$ cat src/rtl/spi_slave_pkg.sv
// spi_slave_pkg: shared SPI constants and the responder FSM state type
package spi_slave_pkg;
  localparam logic [7:0] SPI_IDLE_BYTE = 8'hff;
  localparam int SPI_BIT_CNT_W = 3;
  typedef logic [SPI_BIT_CNT_W-1:0] bit_cnt_t;
  typedef enum logic {ST_IDLE, ST_SHIFT} spi_state_e;
endpackage

$ cat src/rtl/spi_slave_sync_edge_detect.sv
// spi_slave_sync_edge_detect: multi-flop synchronizer with registered rise/fall pulses
module spi_slave_sync_edge_detect #(
  parameter int   SYNC_STAGES = 2,
  parameter logic RST_VAL     = 1'b0
) (
  input  logic raw_clk,
  input  logic reset,
  input  logic din,
  output logic rise,
  output logic fall
);
  logic [SYNC_STAGES-1:0] sync_q, sync_d;
  logic prev_q, prev_d, rise_q, rise_d, fall_q, fall_d;
  always_comb begin
    sync_d = {sync_q[SYNC_STAGES-2:0], din};
    prev_d = sync_q[SYNC_STAGES-1];
    rise_d = sync_q[SYNC_STAGES-1] && !prev_q;
    fall_d = !sync_q[SYNC_STAGES-1] && prev_q;
  end
  always_ff @(posedge raw_clk or posedge reset) begin
    if (reset) begin
      sync_q <= {SYNC_STAGES{RST_VAL}};
      prev_q <= RST_VAL;
      rise_q <= 1'b0;
      fall_q <= 1'b0;
    end else begin
      sync_q <= sync_d;
      prev_q <= prev_d;
      rise_q <= rise_d;
      fall_q <= fall_d;
    end
  end
  assign rise = rise_q;
  assign fall = fall_q;
endmodule

$ cat src/rtl/spi_slave.sv
// spi_slave: SPI mode-0 responder (MSB first) oversampled in raw_clk,
// with a byte/ready/clear handshake on the bus side.
module spi_slave
  import spi_slave_pkg::*;
#(
  parameter int         SYNC_STAGES = 2,
  parameter logic [7:0] IDLE_BYTE   = SPI_IDLE_BYTE
) (
  input  logic       raw_clk,
  input  logic       reset,
  input  logic       spi_sclk,
  input  logic       spi_cs_n,
  input  logic       spi_mosi,
  output logic       spi_miso,
  output logic       spi_miso_oe,
  input  logic [7:0] tx_data,
  input  logic       tx_load,
  output logic       tx_full,
  output logic [7:0] rx_data,
  output logic       rx_ready,
  input  logic       rx_ready_clear,
  output logic       busy,
  output logic       rx_overrun,
  output logic       tx_underrun,
  input  logic       status_clear
);
  spi_state_e state_q, state_d;
  bit_cnt_t bit_cnt_q, bit_cnt_d, bit_base;
  logic [7:0] tx_hold_q, tx_hold_d, tx_sh_q, tx_sh_d, rx_sh_q, rx_sh_d, rx_data_q, rx_data_d;
  logic tx_full_q, tx_full_d, rx_ready_q, rx_ready_d;
  logic rx_overrun_q, rx_overrun_d, tx_underrun_q, tx_underrun_d;
  logic [SYNC_STAGES:0] mosi_q, mosi_d;
  logic sclk_rise, sclk_fall, cs_rise, cs_fall;
  logic shift_st, start, in_frame, rise, fall, reload, done, mosi_sync;

  spi_slave_sync_edge_detect #(.SYNC_STAGES(SYNC_STAGES), .RST_VAL(1'b0)) u_sclk (
    .raw_clk(raw_clk), .reset(reset), .din(spi_sclk), .rise(sclk_rise), .fall(sclk_fall)
  );
  spi_slave_sync_edge_detect #(.SYNC_STAGES(SYNC_STAGES), .RST_VAL(1'b1)) u_cs (
    .raw_clk(raw_clk), .reset(reset), .din(spi_cs_n), .rise(cs_rise), .fall(cs_fall)
  );

  // mosi gets one extra flop so it lines up with the registered edge pulses
  always_comb begin
    shift_st = state_q == ST_SHIFT;
    start = !shift_st && cs_fall;
    in_frame = start || (shift_st && !cs_rise);
    rise = sclk_rise && in_frame;
    fall = sclk_fall && shift_st && !cs_rise;
    bit_base = start ? '0 : bit_cnt_q;
    reload = start || (fall && bit_cnt_q == '0);
    done = rise && bit_base == '1;
    mosi_d = {mosi_q[SYNC_STAGES-1:0], spi_mosi};
    mosi_sync = mosi_q[SYNC_STAGES];
    state_d = start ? ST_SHIFT : (shift_st && cs_rise) ? ST_IDLE : state_q;
    bit_cnt_d = bit_base + bit_cnt_t'(rise);
    tx_hold_d = tx_load ? tx_data : tx_hold_q;
    tx_full_d = tx_load || (tx_full_q && !reload);
    tx_sh_d = reload ? (tx_full_q ? tx_hold_q : IDLE_BYTE) : fall ? {tx_sh_q[6:0], 1'b0} : tx_sh_q;
    tx_underrun_d = (reload && !tx_full_q) || (tx_underrun_q && !status_clear);
    rx_sh_d = rise ? {rx_sh_q[6:0], mosi_sync} : rx_sh_q;
    rx_data_d = done ? {rx_sh_q[6:0], mosi_sync} : rx_data_q;
    rx_ready_d = done || (rx_ready_q && !rx_ready_clear);
    rx_overrun_d = (done && rx_ready_q && !rx_ready_clear) || (rx_overrun_q && !status_clear);
  end

  always_ff @(posedge raw_clk or posedge reset) begin
    if (reset) begin
      state_q <= ST_IDLE;
      bit_cnt_q <= '0;
      tx_hold_q <= '0;
      tx_sh_q <= '0;
      rx_sh_q <= '0;
      rx_data_q <= '0;
      tx_full_q <= 1'b0;
      rx_ready_q <= 1'b0;
      rx_overrun_q <= 1'b0;
      tx_underrun_q <= 1'b0;
      mosi_q <= '0;
    end else begin
      state_q <= state_d;
      bit_cnt_q <= bit_cnt_d;
      tx_hold_q <= tx_hold_d;
      tx_sh_q <= tx_sh_d;
      rx_sh_q <= rx_sh_d;
      rx_data_q <= rx_data_d;
      tx_full_q <= tx_full_d;
      rx_ready_q <= rx_ready_d;
      rx_overrun_q <= rx_overrun_d;
      tx_underrun_q <= tx_underrun_d;
      mosi_q <= mosi_d;
    end
  end

  assign busy = state_q == ST_SHIFT;
  assign spi_miso = busy && tx_sh_q[7];
  assign spi_miso_oe = busy;
  assign tx_full = tx_full_q;
  assign rx_data = rx_data_q;
  assign rx_ready = rx_ready_q;
  assign rx_overrun = rx_overrun_q;
  assign tx_underrun = tx_underrun_q;
endmodule
$ cat config.mk
export PLATFORM = ihp-sg13g2
export DESIGN_NAME = spi_slave
export DESIGN_NICKNAME = d
export VERILOG_FILES = /design/src/rtl/spi_slave_pkg.sv /design/src/rtl/spi_slave_sync_edge_detect.sv /design/src/rtl/spi_slave.sv
export SDC_FILE = /design/constraint.sdc
export NUM_CORES = 1
export LEC_CHECK = 0
export ABC_AREA = 1
export ABC_CLOCK_PERIOD_IN_PS = 2300
export BUFFER_PORTS_ARGS = -buffer_cell sg13g2_buf_4
export CAP_MARGIN = 20
export CORE_ASPECT_RATIO = 0.5
export CORE_MARGIN = 24
export CORE_UTILIZATION = 40
export CTS_CLUSTER_SIZE = 7
export DETAILED_ROUTE_END_ITERATION = 7
export PLACE_DENSITY = 0.67
export SLEW_MARGIN = 20
export SYNTH_ARGS = -nofsm -noshare
export SYNTH_HDL_FRONTEND = slang
export SYNTH_HIERARCHICAL = 1
export SYNTH_SLANG_ARGS = --single-unit
$ cat constraint.sdc
create_clock -name raw_clk -period 2.3 [get_ports raw_clk]
set_clock_uncertainty 0.15 [all_clocks]
set_input_delay 0.345 -clock raw_clk [delete_from_list [all_inputs] [get_ports raw_clk]]
set_output_delay 0.345 -clock raw_clk [all_outputs]
set_load 0.01 [all_outputs]
==> impl_metrics.prom, run 1 <==
# TYPE chip_impl_metric gauge
chip_impl_metric{name="dr.pass1.iters",unit=""} 4
chip_impl_info{name="reg2reg_to",value="rx_data[4]$_DFFE_PP0P_"} 1
chip_impl_metric{name="fp.dieArea",unit="sq um"} 21590
chip_impl_metric{name="fp.dieW",unit="um"} 185.2
chip_impl_metric{name="critical_path_peak_fanout",unit=""} 8
chip_impl_metric{name="grt_max_degree",unit=""} 9
chip_impl_metric{name="power.static_leakage",unit="nW"} 301.1
chip_impl_metric{name="combinationalPowerShare",unit=""} 0.110
chip_impl_metric{name="p_int",unit="mW"} 1.687
chip_impl_metric{name="wire_length_of_the_first_global_routing_pass",unit="um"} 8949
chip_impl_metric{name="ctsResizeCount",unit=""} 0
chip_impl_metric{name="ctsLongestPathBuffers",unit=""} 2
chip_impl_metric{name="filler_cell_count",unit=""} 493
chip_impl_info{name="cts_tree",value="done"} 1
chip_impl_metric{name="dr_iter_0_viols",unit=""} 25
chip_impl_metric{name="post_route_cells_drive_above_1_share",unit=""} 0.2395
chip_impl_metric{name="num_vias",unit=""} 1325
chip_impl_metric{name="finalWorstPathRequiredPeriod",unit="ns"} 1.292
chip_impl_metric{name="required",unit="ns"} 2.27
chip_impl_metric{name="detailed_place_hpwl",unit="um"} 4198
chip_impl_metric{name="vdd_ir_drop_max",unit="mV"} 12.50
chip_impl_info{name="synth_top_cells_by_area",value="sg13g2_dfrbpq_1, sg13g2_nand2_1, sg13g2_nand3_1, sg13g2_mux2_1, sg13g2_o21ai_1"} 1
chip_impl_metric{name="slowest_delay",unit="ns"} 0.24
chip_impl_metric{name="metal3_wirelength",unit="um"} 2710
chip_impl_info{name="run_status",value="finished clean"} 1
chip_impl_metric{name="sum_of_overflow_across_all_layers_after_global_routing",unit=""} 0
chip_impl_metric{name="maxCapViolations",unit=""} 0
chip_impl_metric{name="vias_per_cell",unit=""} 5.567
chip_impl_metric{name="post_drt_wl_per_cell",unit="um"} 22.74
chip_impl_info{name="critical_path.cell_chain",value="inv_2, nand2_2, nand2_1, nor3_2, buf_1, nand3_1, nand2_1"} 1
chip_impl_info{name="min-delay-path-class",value="primary input to flip-flop"} 1
chip_impl_metric{name="postSynthCellCount",unit=""} 186
chip_impl_metric{name="final.period_utilization",unit=""} 0.5619
chip_impl_metric{name="yosys_warnings",unit=""} 5
chip_impl_info{name="worstSetupStartpoint",value="busy$_DFFE_PP0P_"} 1
chip_impl_metric{name="pins_over_their_fanout_limit",unit=""} 0
chip_impl_metric{name="ant_nets",unit=""} 0
chip_impl_metric{name="sequential_group_share_of_total_power",unit=""} 0.727
chip_impl_metric{name="groute.usage.overall",unit=""} 0.03723
chip_impl_metric{name="worstMarginPinSlew",unit="ns"} 0.2321
chip_impl_metric{name="placed_cell_area",unit="sq um"} 4240
chip_impl_metric{name="setup_tns",unit="ns"} 0
chip_impl_metric{name="power.share.clock",unit=""} 0.163
chip_impl_metric{name="sw_frac_of_total",unit=""} 0.1809
chip_impl_info{name="crit-reg2reg-launch",value="busy$_DFFE_PP0P_"} 1
chip_impl_metric{name="htreeDepth",unit=""} 3
chip_impl_metric{name="final_cell_area",unit="sq um"} 4393
chip_impl_metric{name="timing.reg2reg.setup_slack",unit="ns"} 1.01
chip_impl_metric{name="wirelength",unit="um"} 5413
chip_impl_metric{name="report.final.slew_viol_count",unit=""} 0
chip_impl_metric{name="routability_congestion",unit=""} 0.4916
chip_impl_info{name="crit_path_top_delay_cell",value="sg13g2_dfrbpq_1"} 1
chip_impl_info{name="clock_tree.root_cell",value="sg13g2_buf_4"} 1
chip_impl_metric{name="synth-seq-cells",unit=""} 52
chip_impl_metric{name="rows",unit=""} 17
chip_impl_info{name="mostFrequentLayoutCell",value="sg13g2_dfrbpq_1"} 1
chip_impl_metric{name="cts-hold-fix-buffers",unit=""} 0
chip_impl_info{name="critPathLaunchType",value="flip-flop"} 1
chip_impl_metric{name="post_route_drc",unit=""} 0
chip_impl_metric{name="worst_case_reg_to_reg_path_depth",unit=""} 7
chip_impl_metric{name="syn_area",unit="sq um"} 3763
chip_impl_metric{name="synth_top_cell_area_share",unit=""} 0.6770
chip_impl_metric{name="antenna_diode_count",unit=""} 0
chip_impl_metric{name="synth.net_count",unit=""} 202
chip_impl_metric{name="boundaryPins",unit=""} 31
chip_impl_metric{name="routed-wl-metal4",unit="um"} 12
chip_impl_metric{name="initial_core_util",unit=""} 0.4281
chip_impl_metric{name="synthDistinctLibCells",unit=""} 19
chip_impl_metric{name="layout.nets",unit=""} 252
chip_impl_metric{name="placement.io_buffers",unit=""} 30
chip_impl_info{name="synth.largest_area_cell",value="sg13g2_dfrbpq_1"} 1
chip_impl_metric{name="cts_setup_buffers",unit=""} 0
chip_impl_metric{name="cts_sinks",unit=""} 52
chip_impl_info{name="timing.critical_path.to_type",value="flip-flop"} 1
chip_impl_metric{name="finalHoldViolCount",unit=""} 0
chip_impl_metric{name="n_tap_cell",unit=""} 0
chip_impl_metric{name="clock_latency",unit="ns"} 0.24
chip_impl_metric{name="worst_setup_hold_path_clk_slew",unit="ns"} 0.05
chip_impl_metric{name="timing.final.setup_violations",unit=""} 0
chip_impl_metric{name="cp.arrival",unit="ns"} 1.26
chip_impl_metric{name="holdPathStages",unit=""} 1
chip_impl_metric{name="power.density_cell_area",unit="nW/um^2"} 468.8
chip_impl_info{name="most-common-layout-cells",value="sg13g2_dfrbpq_1, sg13g2_buf_4, sg13g2_nand2_1, sg13g2_nand3_1, sg13g2_inv_1"} 1
chip_impl_metric{name="seq_area_frac_synth",unit=""} 0.6770
chip_impl_info{name="path_common_cell",value="sg13g2_nand2_1"} 1
chip_impl_metric{name="syn_area_per_cell",unit="sq um"} 20.23
chip_impl_metric{name="grt_antenna_before_repair",unit=""} 0
chip_impl_metric{name="metal2_length",unit="um"} 2690
chip_impl_info{name="criticalPathCategory",value="flip-flop to flip-flop"} 1
chip_impl_info{name="hold-path-endpoint",value="mosi_q[0]$_DFF_PP0_"} 1
chip_impl_metric{name="dieHeight",unit="um"} 116.6
chip_impl_metric{name="power.switching",unit="mW"} 0.3725
chip_impl_info{name="hold_path.startpoint",value="spi_mosi"} 1
chip_impl_metric{name="core_area",unit="sq um"} 8791
chip_impl_metric{name="fmaxAchievable",unit="MHz"} 773.8
chip_impl_metric{name="syn_to_final_growth",unit="%"} 16.73
chip_impl_metric{name="tritoncts.num_buffers",unit=""} 9
chip_impl_info{name="grt_setup_unrepaired",value="false"} 1
chip_impl_metric{name="first_global_vias",unit=""} 1477
chip_impl_metric{name="utilization",unit=""} 0.4997
chip_impl_metric{name="slew-limit-headroom",unit=""} 0.9074
logic make-up after synthesis:
kind of cell	after synthesis	share of synthesized area
AO/OA/AOI/OAI	18	0.04339
multiplexers	9	0.04339
buffers and inverters	28	0.05256
flip-flops	52	0.6770
AND/OR/NAND/NOR	77	0.1760
XOR/XNOR	2	0.007715
routing by layer:
metal,global-route usage,vias up,part of all wire
Metal1,-,741,-
Metal2,0.08452,578,0.50
Metal3,0.06605,6,0.50
Metal4,0,0,0.0022
Metal5,0,-,0
worst max-delay path, delay by kind of cell, from the launching register on:
family / cells / cell delay (ns)
buffers and inverters: 2 / 0.25
and+or+nand+nor: 5 / 0.53
DFF: 1 / 0.24
worst max path at each step:
stage | cells past startpoint | slack [ns] | end
2_1_floorplan | 1 | 0.87 | bit_cnt_q[0]$_DFF_PP0_
3_3_place_gp | 4 | 1.03 | rx_sh_q[3]$_DFFE_PP0P_
3_5_place_dp | 7 | 1.00 | rx_data[4]$_DFFE_PP0P_
4_1_cts | 7 | 0.99 | rx_data[4]$_DFFE_PP0P_
5_1_grt | 7 | 0.83 | rx_data[7]$_DFFE_PP0P_
6_report | 7 | 1.01 | rx_data[4]$_DFFE_PP0P_
Yosys cell counts:
cell type,n
sg13g2_inv_2,6
sg13g2_nand2_2,4
sg13g2_nor2_2,7
sg13g2_buf_1,4
sg13g2_nand3_1,25
sg13g2_nor3_2,1
sg13g2_nand2_1,32
sg13g2_dfrbpq_1,52
sg13g2_xor2_1,2
sg13g2_o21ai_1,14
sg13g2_nor2b_1,2
sg13g2_nand2b_1,2
sg13g2_buf_4,1
sg13g2_nor3_1,1
sg13g2_buf_8,1
sg13g2_nor2_1,3
sg13g2_a21oi_1,4
sg13g2_inv_1,16
sg13g2_mux2_1,9
cell type report:
cell class                      instances  area, sq um  area share
Clock buffer                            9        130.6     0.02974
Clock inverter                          4        21.77    0.004957
Inverter                               22        130.6     0.02974
Multi-Input combinational cell        106         1018      0.2317
Sequential cell                        52         2547      0.5799
Timing Repair Buffer                   45        544.3      0.1239
per-stage QoR:
step | setup slack, ns | hold slack (ns) | instances | power, mW
floorplan | 0.8650 | 0.03358 | 186 | 1.651
global placement | 1.033 | 0.03428 | 225 | 1.733
detailed placement | 1.005 | 0.03477 | 225 | 1.743
CTS | 0.9927 | 0.03024 | 238 | 2.076
global route | 0.8306 | 0.008173 | 238 | 2.154
finish | 1.008 | 0.04137 | 238 | 2.059
registers in the layout, summed over array words and instances (netlist names):
name	cells
tx_underrun	1
u_sclk/sync_q	2
u_sclk/fall	1
u_cs/prev_q	1
u_sclk/rise	1
rx_data	8
rx_sh_q	7
bit_cnt_q	3
tx_sh_q	8
u_cs/sync_q	2
tx_hold_q	8
tx_full	1
rx_overrun	1
mosi_q	3
rx_ready	1
u_sclk/prev_q	1
busy	1
u_cs/fall	1
u_cs/rise	1
power by group through the flow:
stage               Clock [mW]  Sequential [mW]  Combinational (mW)
global placement             0             1.51               0.226
detailed placement           0             1.51               0.229
finish                   0.336             1.50               0.227
CTS                      0.345             1.50               0.232
global route             0.383             1.51               0.259
floorplan                    0             1.49               0.156
(Power assumes the default switching activity.)
==> inputs of run 2 (changes only) <==
--- a/config.mk
+++ b/config.mk
@@ -5,8 +5,8 @@
 export SDC_FILE = /design/constraint.sdc
 export NUM_CORES = 1
 export LEC_CHECK = 0
-export ABC_AREA = 1
-export ABC_CLOCK_PERIOD_IN_PS = 2300
+export ABC_AREA = 0
+export ABC_CLOCK_PERIOD_IN_PS = 1250
 export BUFFER_PORTS_ARGS = -buffer_cell sg13g2_buf_4
 export CAP_MARGIN = 20
 export CORE_ASPECT_RATIO = 0.5
==> constraint.sdc (replaced) <==
create_clock -name raw_clk -period 1.25 [get_ports raw_clk]
set_clock_uncertainty 0.15 [all_clocks]
set_input_delay 0.1875 -clock raw_clk [delete_from_list [all_inputs] [get_ports raw_clk]]
set_output_delay 0.1875 -clock raw_clk [all_outputs]
set_load 0.01 [all_outputs]
==> run 2 against run 1 <==
Compared with the run above: maximum frequency increased by 13%; critical path type unchanged; combinational power increased by 110%; final cell count decreased by 10%; routed wire length decreased by 4.9%; power increased by 87%; global-route usage decreased by 0.15 points; synthesized area decreased by 3.5%; non-clock buffer count increased by 12; critical endpoint is now bit_cnt_q[1]$_DFF_PP0_; worst setup slack got worse by 0.91 ns; first-iteration DRC count increased by 84%; register-to-register slack got worse by 0.91 ns; sequential power increased by 84%.
==> impl_metrics.prom, run 2 <==
# TYPE chip_impl_metric gauge
chip_impl_info{name="run_status",value="finished clean"} 1
chip_impl_metric{name="utilization",unit=""} 0.5216
chip_impl_info{name="critPathLaunchType",value="flip-flop"} 1
chip_impl_metric{name="synth.net_count",unit=""} 166
chip_impl_metric{name="rows",unit=""} 17
chip_impl_metric{name="cts_sinks",unit=""} 52
chip_impl_metric{name="synth_top_cell_area_share",unit=""} 0.7013
chip_impl_metric{name="wirelength",unit="um"} 5146
chip_impl_info{name="clock_tree.root_cell",value="sg13g2_buf_4"} 1
chip_impl_info{name="ys.flop_type",value="sg13g2_dfrbpq_1"} 1
chip_impl_metric{name="multiInputGateArea",unit="sq um"} 1002
chip_impl_metric{name="fmaxAchievable",unit="MHz"} 870.8
chip_impl_metric{name="antenna_diode_count",unit=""} 0
chip_impl_info{name="mostFrequentLayoutCell",value="sg13g2_dfrbpq_1"} 1
chip_impl_metric{name="wire_length_of_the_first_global_routing_pass",unit="um"} 8496
chip_impl_metric{name="fp.dieArea",unit="sq um"} 21090
chip_impl_metric{name="htreeDepth",unit=""} 3
chip_impl_info{name="cts_tree",value="done"} 1
chip_impl_metric{name="report.final.slew_viol_count",unit=""} 0
chip_impl_info{name="timing.critical_path.to_type",value="flip-flop"} 1
chip_impl_metric{name="clock_latency",unit="ns"} 0.24
chip_impl_metric{name="placement.io_buffers",unit=""} 30
chip_impl_info{name="min-delay-path-class",value="primary input to flip-flop"} 1
chip_impl_info{name="criticalPathCategory",value="flip-flop to flip-flop"} 1
chip_impl_metric{name="vias_per_cell",unit=""} 5.561
chip_impl_metric{name="vdd_ir_drop_max",unit="mV"} 9.195
chip_impl_metric{name="core_area",unit="sq um"} 8637
chip_impl_metric{name="first_global_vias",unit=""} 1360
chip_impl_metric{name="pins_over_their_fanout_limit",unit=""} 0
chip_impl_metric{name="syn_area_per_cell",unit="sq um"} 24.22
chip_impl_metric{name="dr.pass1.iters",unit=""} 4
chip_impl_metric{name="initial_core_util",unit=""} 0.4206
chip_impl_metric{name="routability_congestion",unit=""} 0.4766
chip_impl_metric{name="seq_area_frac_synth",unit=""} 0.7013
chip_impl_metric{name="finalWorstPathRequiredPeriod",unit="ns"} 1.148
chip_impl_metric{name="layout_setup_ws",unit="ns"} 0.1016
chip_impl_metric{name="syn_to_final_growth",unit="%"} 24.03
chip_impl_metric{name="yosys_warnings",unit=""} 5
chip_impl_metric{name="final.period_utilization",unit=""} 0.9187
chip_impl_info{name="worstSetupStartpoint",value="busy$_DFFE_PP0P_"} 1
chip_impl_metric{name="synth-seq-cells",unit=""} 52
chip_impl_metric{name="dpl_worst_slack",unit="ns"} 0.01615
chip_impl_metric{name="holdPathStages",unit=""} 3
chip_impl_info{name="grt_setup_unrepaired",value="false"} 1
chip_impl_info{name="synth.top_cells.by_count",value="sg13g2_dfrbpq_1, sg13g2_mux2_1, sg13g2_o21ai_1"} 1
chip_impl_metric{name="slew-limit-headroom",unit=""} 0.8830
chip_impl_metric{name="dr_iter_0_viols",unit=""} 46
chip_impl_metric{name="post_drt_wl_per_cell",unit="um"} 24.05
chip_impl_metric{name="grt_max_degree",unit=""} 9
chip_impl_metric{name="sum_of_overflow_across_all_layers_after_global_routing",unit=""} 0
chip_impl_info{name="most-common-layout-cells",value="sg13g2_dfrbpq_1, sg13g2_buf_4, sg13g2_mux2_1, sg13g2_o21ai_1, sg13g2_dlygate4sd3_1"} 1
chip_impl_metric{name="num_vias",unit=""} 1190
chip_impl_info{name="synth_top_cells_by_area",value="sg13g2_dfrbpq_1, sg13g2_mux2_1, sg13g2_o21ai_1, sg13g2_nand2_1, sg13g2_nor3_1"} 1
chip_impl_metric{name="detailed_place_hpwl",unit="um"} 3886
chip_impl_metric{name="required",unit="ns"} 1.21
chip_impl_metric{name="p_total",unit="mW"} 3.857
chip_impl_info{name="crit-reg2reg-launch",value="busy$_DFFE_PP0P_"} 1
chip_impl_metric{name="tritoncts.num_buffers",unit=""} 9
chip_impl_metric{name="layout.nets",unit=""} 228
chip_impl_metric{name="cp.arrival",unit="ns"} 1.11
chip_impl_metric{name="filler_cell_count",unit=""} 458
chip_impl_info{name="synth_most_common_cell",value="sg13g2_dfrbpq_1"} 1
chip_impl_metric{name="syn_area",unit="sq um"} 3632
chip_impl_metric{name="metal2_length",unit="um"} 2894
chip_impl_metric{name="grt_antenna_before_repair",unit=""} 0
chip_impl_metric{name="timing.final.setup_violations",unit=""} 0
chip_impl_metric{name="postSynthCellCount",unit=""} 150
chip_impl_metric{name="timing.reg2reg.setup_slack",unit="ns"} 0.10
chip_impl_metric{name="n_tap_cell",unit=""} 0
chip_impl_metric{name="ctsLongestPathBuffers",unit=""} 2
chip_impl_metric{name="worstMarginPinSlew",unit="ns"} 0.2933
chip_impl_metric{name="hold_ws",unit="ns"} 0.007472
chip_impl_metric{name="worst_setup_hold_path_clk_slew",unit="ns"} 0.05
chip_impl_metric{name="synthDistinctLibCells",unit=""} 21
chip_impl_metric{name="dieHeight",unit="um"} 115.4
chip_impl_metric{name="power.static_leakage",unit="nW"} 292.3
chip_impl_metric{name="groute.usage.overall",unit=""} 0.03569
chip_impl_metric{name="setup_tns",unit="ns"} 0
chip_impl_metric{name="finalHoldViolCount",unit=""} 0
chip_impl_metric{name="routed-wl-metal4",unit="um"} 24
chip_impl_metric{name="fp.dieW",unit="um"} 182.8
chip_impl_metric{name="ant_nets",unit=""} 0
chip_impl_metric{name="power.density_cell_area",unit="nW/um^2"} 856.2
chip_impl_metric{name="seq_area",unit="sq um"} 2547
chip_impl_info{name="reg2reg_to",value="bit_cnt_q[1]$_DFF_PP0_"} 1
chip_impl_metric{name="metal3_wirelength",unit="um"} 2227
chip_impl_info{name="setup.worst_path.end",value="bit_cnt_q[1]$_DFF_PP0_"} 1
chip_impl_metric{name="boundaryPins",unit=""} 31
chip_impl_info{name="synth.largest_area_cell",value="sg13g2_dfrbpq_1"} 1
chip_impl_metric{name="post_route_drc",unit=""} 0
chip_impl_metric{name="critical_path_peak_fanout",unit=""} 7
chip_impl_metric{name="maxCapViolations",unit=""} 0
chip_impl_metric{name="post_route_cells_drive_above_1_share",unit=""} 0.2243
chip_impl_metric{name="worst_case_reg_to_reg_path_depth",unit=""} 6
==> run 2: changes by cell type after synthesis, sizes merged, moves of 6 or more <==
cell,change
nand2,-26
nand3,-24
inv,-16
mux2,+14
nor2,-7
nor3,+6
==> run 2: final cells by class <==
cell class / count / share of cell area
clock inverter: 4 / 0.004833
multi-input combinational: 86 / 0.2223
clock buffer: 9 / 0.02900
inverter: 6 / 0.007652
sequential: 52 / 0.5654
timing repair buffer: 57 / 0.1708
==> run 2: critical path, cell delays in order, from the launching register on <==
cell	delay, ns
sg13g2_dfrbpq_1	0.18
sg13g2_buf_1	0.11
sg13g2_nor2b_2	0.14
sg13g2_o21ai_1	0.14
sg13g2_buf_2	0.11
sg13g2_or3_1	0.13
sg13g2_a21oi_1	0.08
==> run 2: metal layers <==
metal,share of wire,global-route usage,vias to the layer above
Metal1,-,-,680
Metal2,0.56,0.08876,506
Metal3,0.43,0.05735,4
Metal4,0.0047,0,0
Metal5,0,0,-
==> run 2: what timing repair did <==
item,CTS,global route
endpoints found under the hold margin,11,1
setup buffers,0,1
setup endpoints to repair,0,15
hold buffers,11,1
resized for setup,0,3
==> run 2: cells by family after synthesis <==
kind of cell,share of synthesized area
mux,0.1149
compound gates,0.06194
simple gates,0.09041
xor+xnor,0.007992
buf+inv,0.02348
flops,0.7013
==> run 2: how the worst min path moves through the flow <==
stage                                         from                  endpoint
after CTS                             status_clear     tx_underrun$_DFF_PP0_
after floorplan                mosi_q[0]$_DFF_PP0_       mosi_q[1]$_DFF_PP0_
final                                 status_clear     tx_underrun$_DFF_PP0_
after detailed placement  u_cs/sync_q[0]$_DFF_PP1_  u_cs/sync_q[1]$_DFF_PP1_
after global routing                rx_ready_clear        rx_ready$_DFF_PP0_
after global placement    u_cs/sync_q[0]$_DFF_PP1_  u_cs/sync_q[1]$_DFF_PP1_
==> run 2: power breakdown <==
part / switching [mW] / internal (mW)
combinational: 0.232 / 0.255
sequential: 0.118 / 2.64
clock: 0.339 / 0.275
total: 0.690 / 3.17
==> run 2: stage by stage <==
step,area (sq um),instances
after CTS,4471,212
after detailed placement,4139,188
final,4505,214
after floorplan,3634,150
after global placement,4139,188
after global routing,4505,214
==> inputs of run 3 (changes only) <==
--- a/config.mk
+++ b/config.mk
@@ -15,6 +15,7 @@
 export CTS_CLUSTER_SIZE = 7
 export DETAILED_ROUTE_END_ITERATION = 7
 export PLACE_DENSITY = 0.67
+export SETUP_SLACK_MARGIN = 0.4
 export SLEW_MARGIN = 20
 export SYNTH_ARGS = -nofsm -noshare
 export SYNTH_HDL_FRONTEND = slang
==> run 3 against run 2 <==
Compared with the run above: die area unchanged; clock-buffer cell count up 3; final cell count up 14%; power up 3.5%; first-iteration DRC count up 65%; largest cell class unchanged.
==> impl_metrics.prom, run 3 (synthesis results as in run 2) <==
# TYPE chip_impl_metric gauge
chip_impl_info{name="run_status",value="finished clean"} 1
chip_impl_metric{name="ant_nets",unit=""} 0
chip_impl_metric{name="wirelength",unit="um"} 5767
chip_impl_metric{name="finalWorstPathRequiredPeriod",unit="ns"} 1.093
chip_impl_metric{name="pins_over_their_fanout_limit",unit=""} 0
chip_impl_metric{name="num_vias",unit=""} 1313
chip_impl_metric{name="boundaryPins",unit=""} 31
chip_impl_metric{name="timing.final.setup_violations",unit=""} 0
chip_impl_metric{name="sum_of_overflow_across_all_layers_after_global_routing",unit=""} 0
chip_impl_metric{name="dr_iter_0_viols",unit=""} 76
chip_impl_metric{name="rows",unit=""} 17
chip_impl_metric{name="syn_to_final_growth",unit="%"} 35.71
chip_impl_info{name="hold_path.startpoint",value="tx_load"} 1
chip_impl_info{name="critical_path.cell_chain",value="nor2b_2, and4_1, nand3_1, buf_4, mux2_1"} 1
chip_impl_metric{name="power.static_leakage",unit="nW"} 270.7
chip_impl_metric{name="initial_core_util",unit=""} 0.4206
chip_impl_metric{name="routed-wl-metal4",unit="um"} 10
chip_impl_metric{name="antenna_diode_count",unit=""} 0
chip_impl_info{name="most-common-layout-cells",value="sg13g2_dfrbpq_1, sg13g2_buf_1, sg13g2_buf_4, sg13g2_mux2_1, sg13g2_o21ai_1"} 1
chip_impl_info{name="timing.critical_path.to_type",value="flip-flop"} 1
chip_impl_metric{name="critical_path.n_buffers_inverters",unit=""} 1
chip_impl_info{name="grt_setup_unrepaired",value="true"} 1
chip_impl_metric{name="placement.io_buffers",unit=""} 30
chip_impl_metric{name="fp.dieW",unit="um"} 182.8
chip_impl_metric{name="grt_antenna_before_repair",unit=""} 0
chip_impl_metric{name="hold_ws",unit="ns"} 0.03063
chip_impl_metric{name="report.final.slew_viol_count",unit=""} 0
chip_impl_metric{name="core_area",unit="sq um"} 8637
chip_impl_info{name="cts_tree",value="done"} 1
chip_impl_info{name="crit_path_top_delay_cell",value="sg13g2_dfrbpq_2"} 1
chip_impl_metric{name="htreeDepth",unit=""} 3
chip_impl_metric{name="post_route_drc",unit=""} 0
chip_impl_info{name="crit-reg2reg-launch",value="busy$_DFFE_PP0P_"} 1
chip_impl_metric{name="metal2_length",unit="um"} 3451
chip_impl_metric{name="layout.nets",unit=""} 255
chip_impl_metric{name="vdd_ir_drop_max",unit="mV"} 3.939
chip_impl_metric{name="power.density_cell_area",unit="nW/um^2"} 809.9
chip_impl_info{name="critical_path.top_delay_family",value="simple AND/OR/NAND/NOR gates"} 1
chip_impl_metric{name="cp.arrival",unit="ns"} 1.05
chip_impl_metric{name="groute.usage.overall",unit=""} 0.04016
chip_impl_metric{name="wire_length_of_the_first_global_routing_pass",unit="um"} 9655
chip_impl_metric{name="fmaxAchievable",unit="MHz"} 914.9
chip_impl_info{name="dr.max_layer_used",value="Metal4"} 1
chip_impl_info{name="worstSetupStartpoint",value="busy$_DFFE_PP0P_"} 1
chip_impl_metric{name="final_cell_area",unit="sq um"} 4930
chip_impl_metric{name="fp.dieArea",unit="sq um"} 21090
chip_impl_metric{name="tritoncts.num_buffers",unit=""} 9
chip_impl_metric{name="timing.reg2reg.setup_slack",unit="ns"} 0.16
chip_impl_info{name="mostFrequentLayoutCell",value="sg13g2_dfrbpq_1"} 1
chip_impl_metric{name="ctsLongestPathBuffers",unit=""} 2
chip_impl_metric{name="metal3_wirelength",unit="um"} 2305
chip_impl_metric{name="worst_setup_hold_path_clk_slew",unit="ns"} 0.05
chip_impl_metric{name="worstMarginPinSlew",unit="ns"} 0.3048
chip_impl_metric{name="utilization",unit=""} 0.5708
chip_impl_metric{name="cts_sinks",unit=""} 52
chip_impl_metric{name="finalHoldViolCount",unit=""} 0
chip_impl_metric{name="routability_congestion",unit=""} 0.4734
chip_impl_info{name="clock_tree.root_cell",value="sg13g2_buf_4"} 1
chip_impl_metric{name="first_global_vias",unit=""} 1501
chip_impl_metric{name="post_route_cells_drive_above_1_share",unit=""} 0.2746
chip_impl_metric{name="dieHeight",unit="um"} 115.4
chip_impl_info{name="criticalPathCategory",value="flip-flop to flip-flop"} 1
chip_impl_metric{name="critical_path_peak_fanout",unit=""} 8
chip_impl_metric{name="slew-limit-headroom",unit=""} 0.8784
chip_impl_info{name="critPathLaunchType",value="flip-flop"} 1
chip_impl_metric{name="vias_per_cell",unit=""} 5.381
chip_impl_metric{name="post_drt_wl_per_cell",unit="um"} 23.64
chip_impl_metric{name="setup_tns",unit="ns"} 0
chip_impl_metric{name="clock_latency",unit="ns"} 0.23
chip_impl_metric{name="n_tap_cell",unit=""} 0
chip_impl_metric{name="placed_cell_area",unit="sq um"} 4166
chip_impl_metric{name="grt_max_degree",unit=""} 9
chip_impl_metric{name="final.period_utilization",unit=""} 0.8744
chip_impl_metric{name="required",unit="ns"} 1.21
chip_impl_metric{name="slowest_delay",unit="ns"} 0.19
chip_impl_metric{name="maxCapViolations",unit=""} 0
chip_impl_info{name="min-delay-path-class",value="primary input to flip-flop"} 1
chip_impl_metric{name="detailed_place_hpwl",unit="um"} 3911
chip_impl_metric{name="dr.pass1.iters",unit=""} 4
[run 3: cell count changes in the layout (fill, tap and decap cells not counted), sizes merged]
cell and delta:
dlygate4sd3 +4, buf +26
[run 3: final timing paths]
check / cells after the start / to
max in group asynchronous: 3 / tx_sh_q[0]$_DFFE_PP0P_
min in group asynchronous: 2 / u_cs/sync_q[1]$_DFF_PP1_
max: 5 / rx_data[4]$_DFFE_PP0P_
min reg2reg: 0 / mosi_q[1]$_DFF_PP0_
min: 2 / tx_hold_q[3]$_DFFE_PP0P_
max reg2reg: 5 / rx_data[4]$_DFFE_PP0P_
[run 3: final cells by class]
cell class | instances | area [sq um]
Clock buffer | 12 | 152.4
Clock inverter | 4 | 21.77
Fill cell | 456 | 3707
Inverter | 6 | 38.10
Multi-Input combinational cell | 86 | 1007
Sequential cell | 52 | 2571
Timing Repair Buffer | 84 | 1139
[run 3: per-layer routing]
metal,GRT usage,vias to the layer above
Metal2,0.1044,575
Metal5,0,-
Metal4,0,0
Metal3,0.06095,2
Metal1,-,736
[run 3: timing repair]
action                     in CTS  in global routing
gates cloned                    0                  0
hold endpoints to repair       11                  2
hold buffers                   11                  5
pin swaps                       3                  1
setup endpoints to repair      45                 45
gates resized for setup        26                  7
setup buffers                  18                  5
[run 3: metrics by stage]
step / power, mW / setup slack [ns] / cells
global placement: 3.254 / 0.1124 / 189
floorplan: 3.101 / 0.1658 / 150
finish: 3.993 / 0.1570 / 244
global route: 4.182 / 0.07584 / 244
CTS: 3.969 / 0.1603 / 234
detailed placement: 3.274 / 0.07448 / 189
[run 3: report_power, final]
| group | internal [mW] | switching, mW |
|---|---|---|
| Clock | 0.302 | 0.350 |
| Sequential | 2.64 | 0.126 |
| Combinational | 0.320 | 0.252 |
| Total | 3.26 | 0.728 |
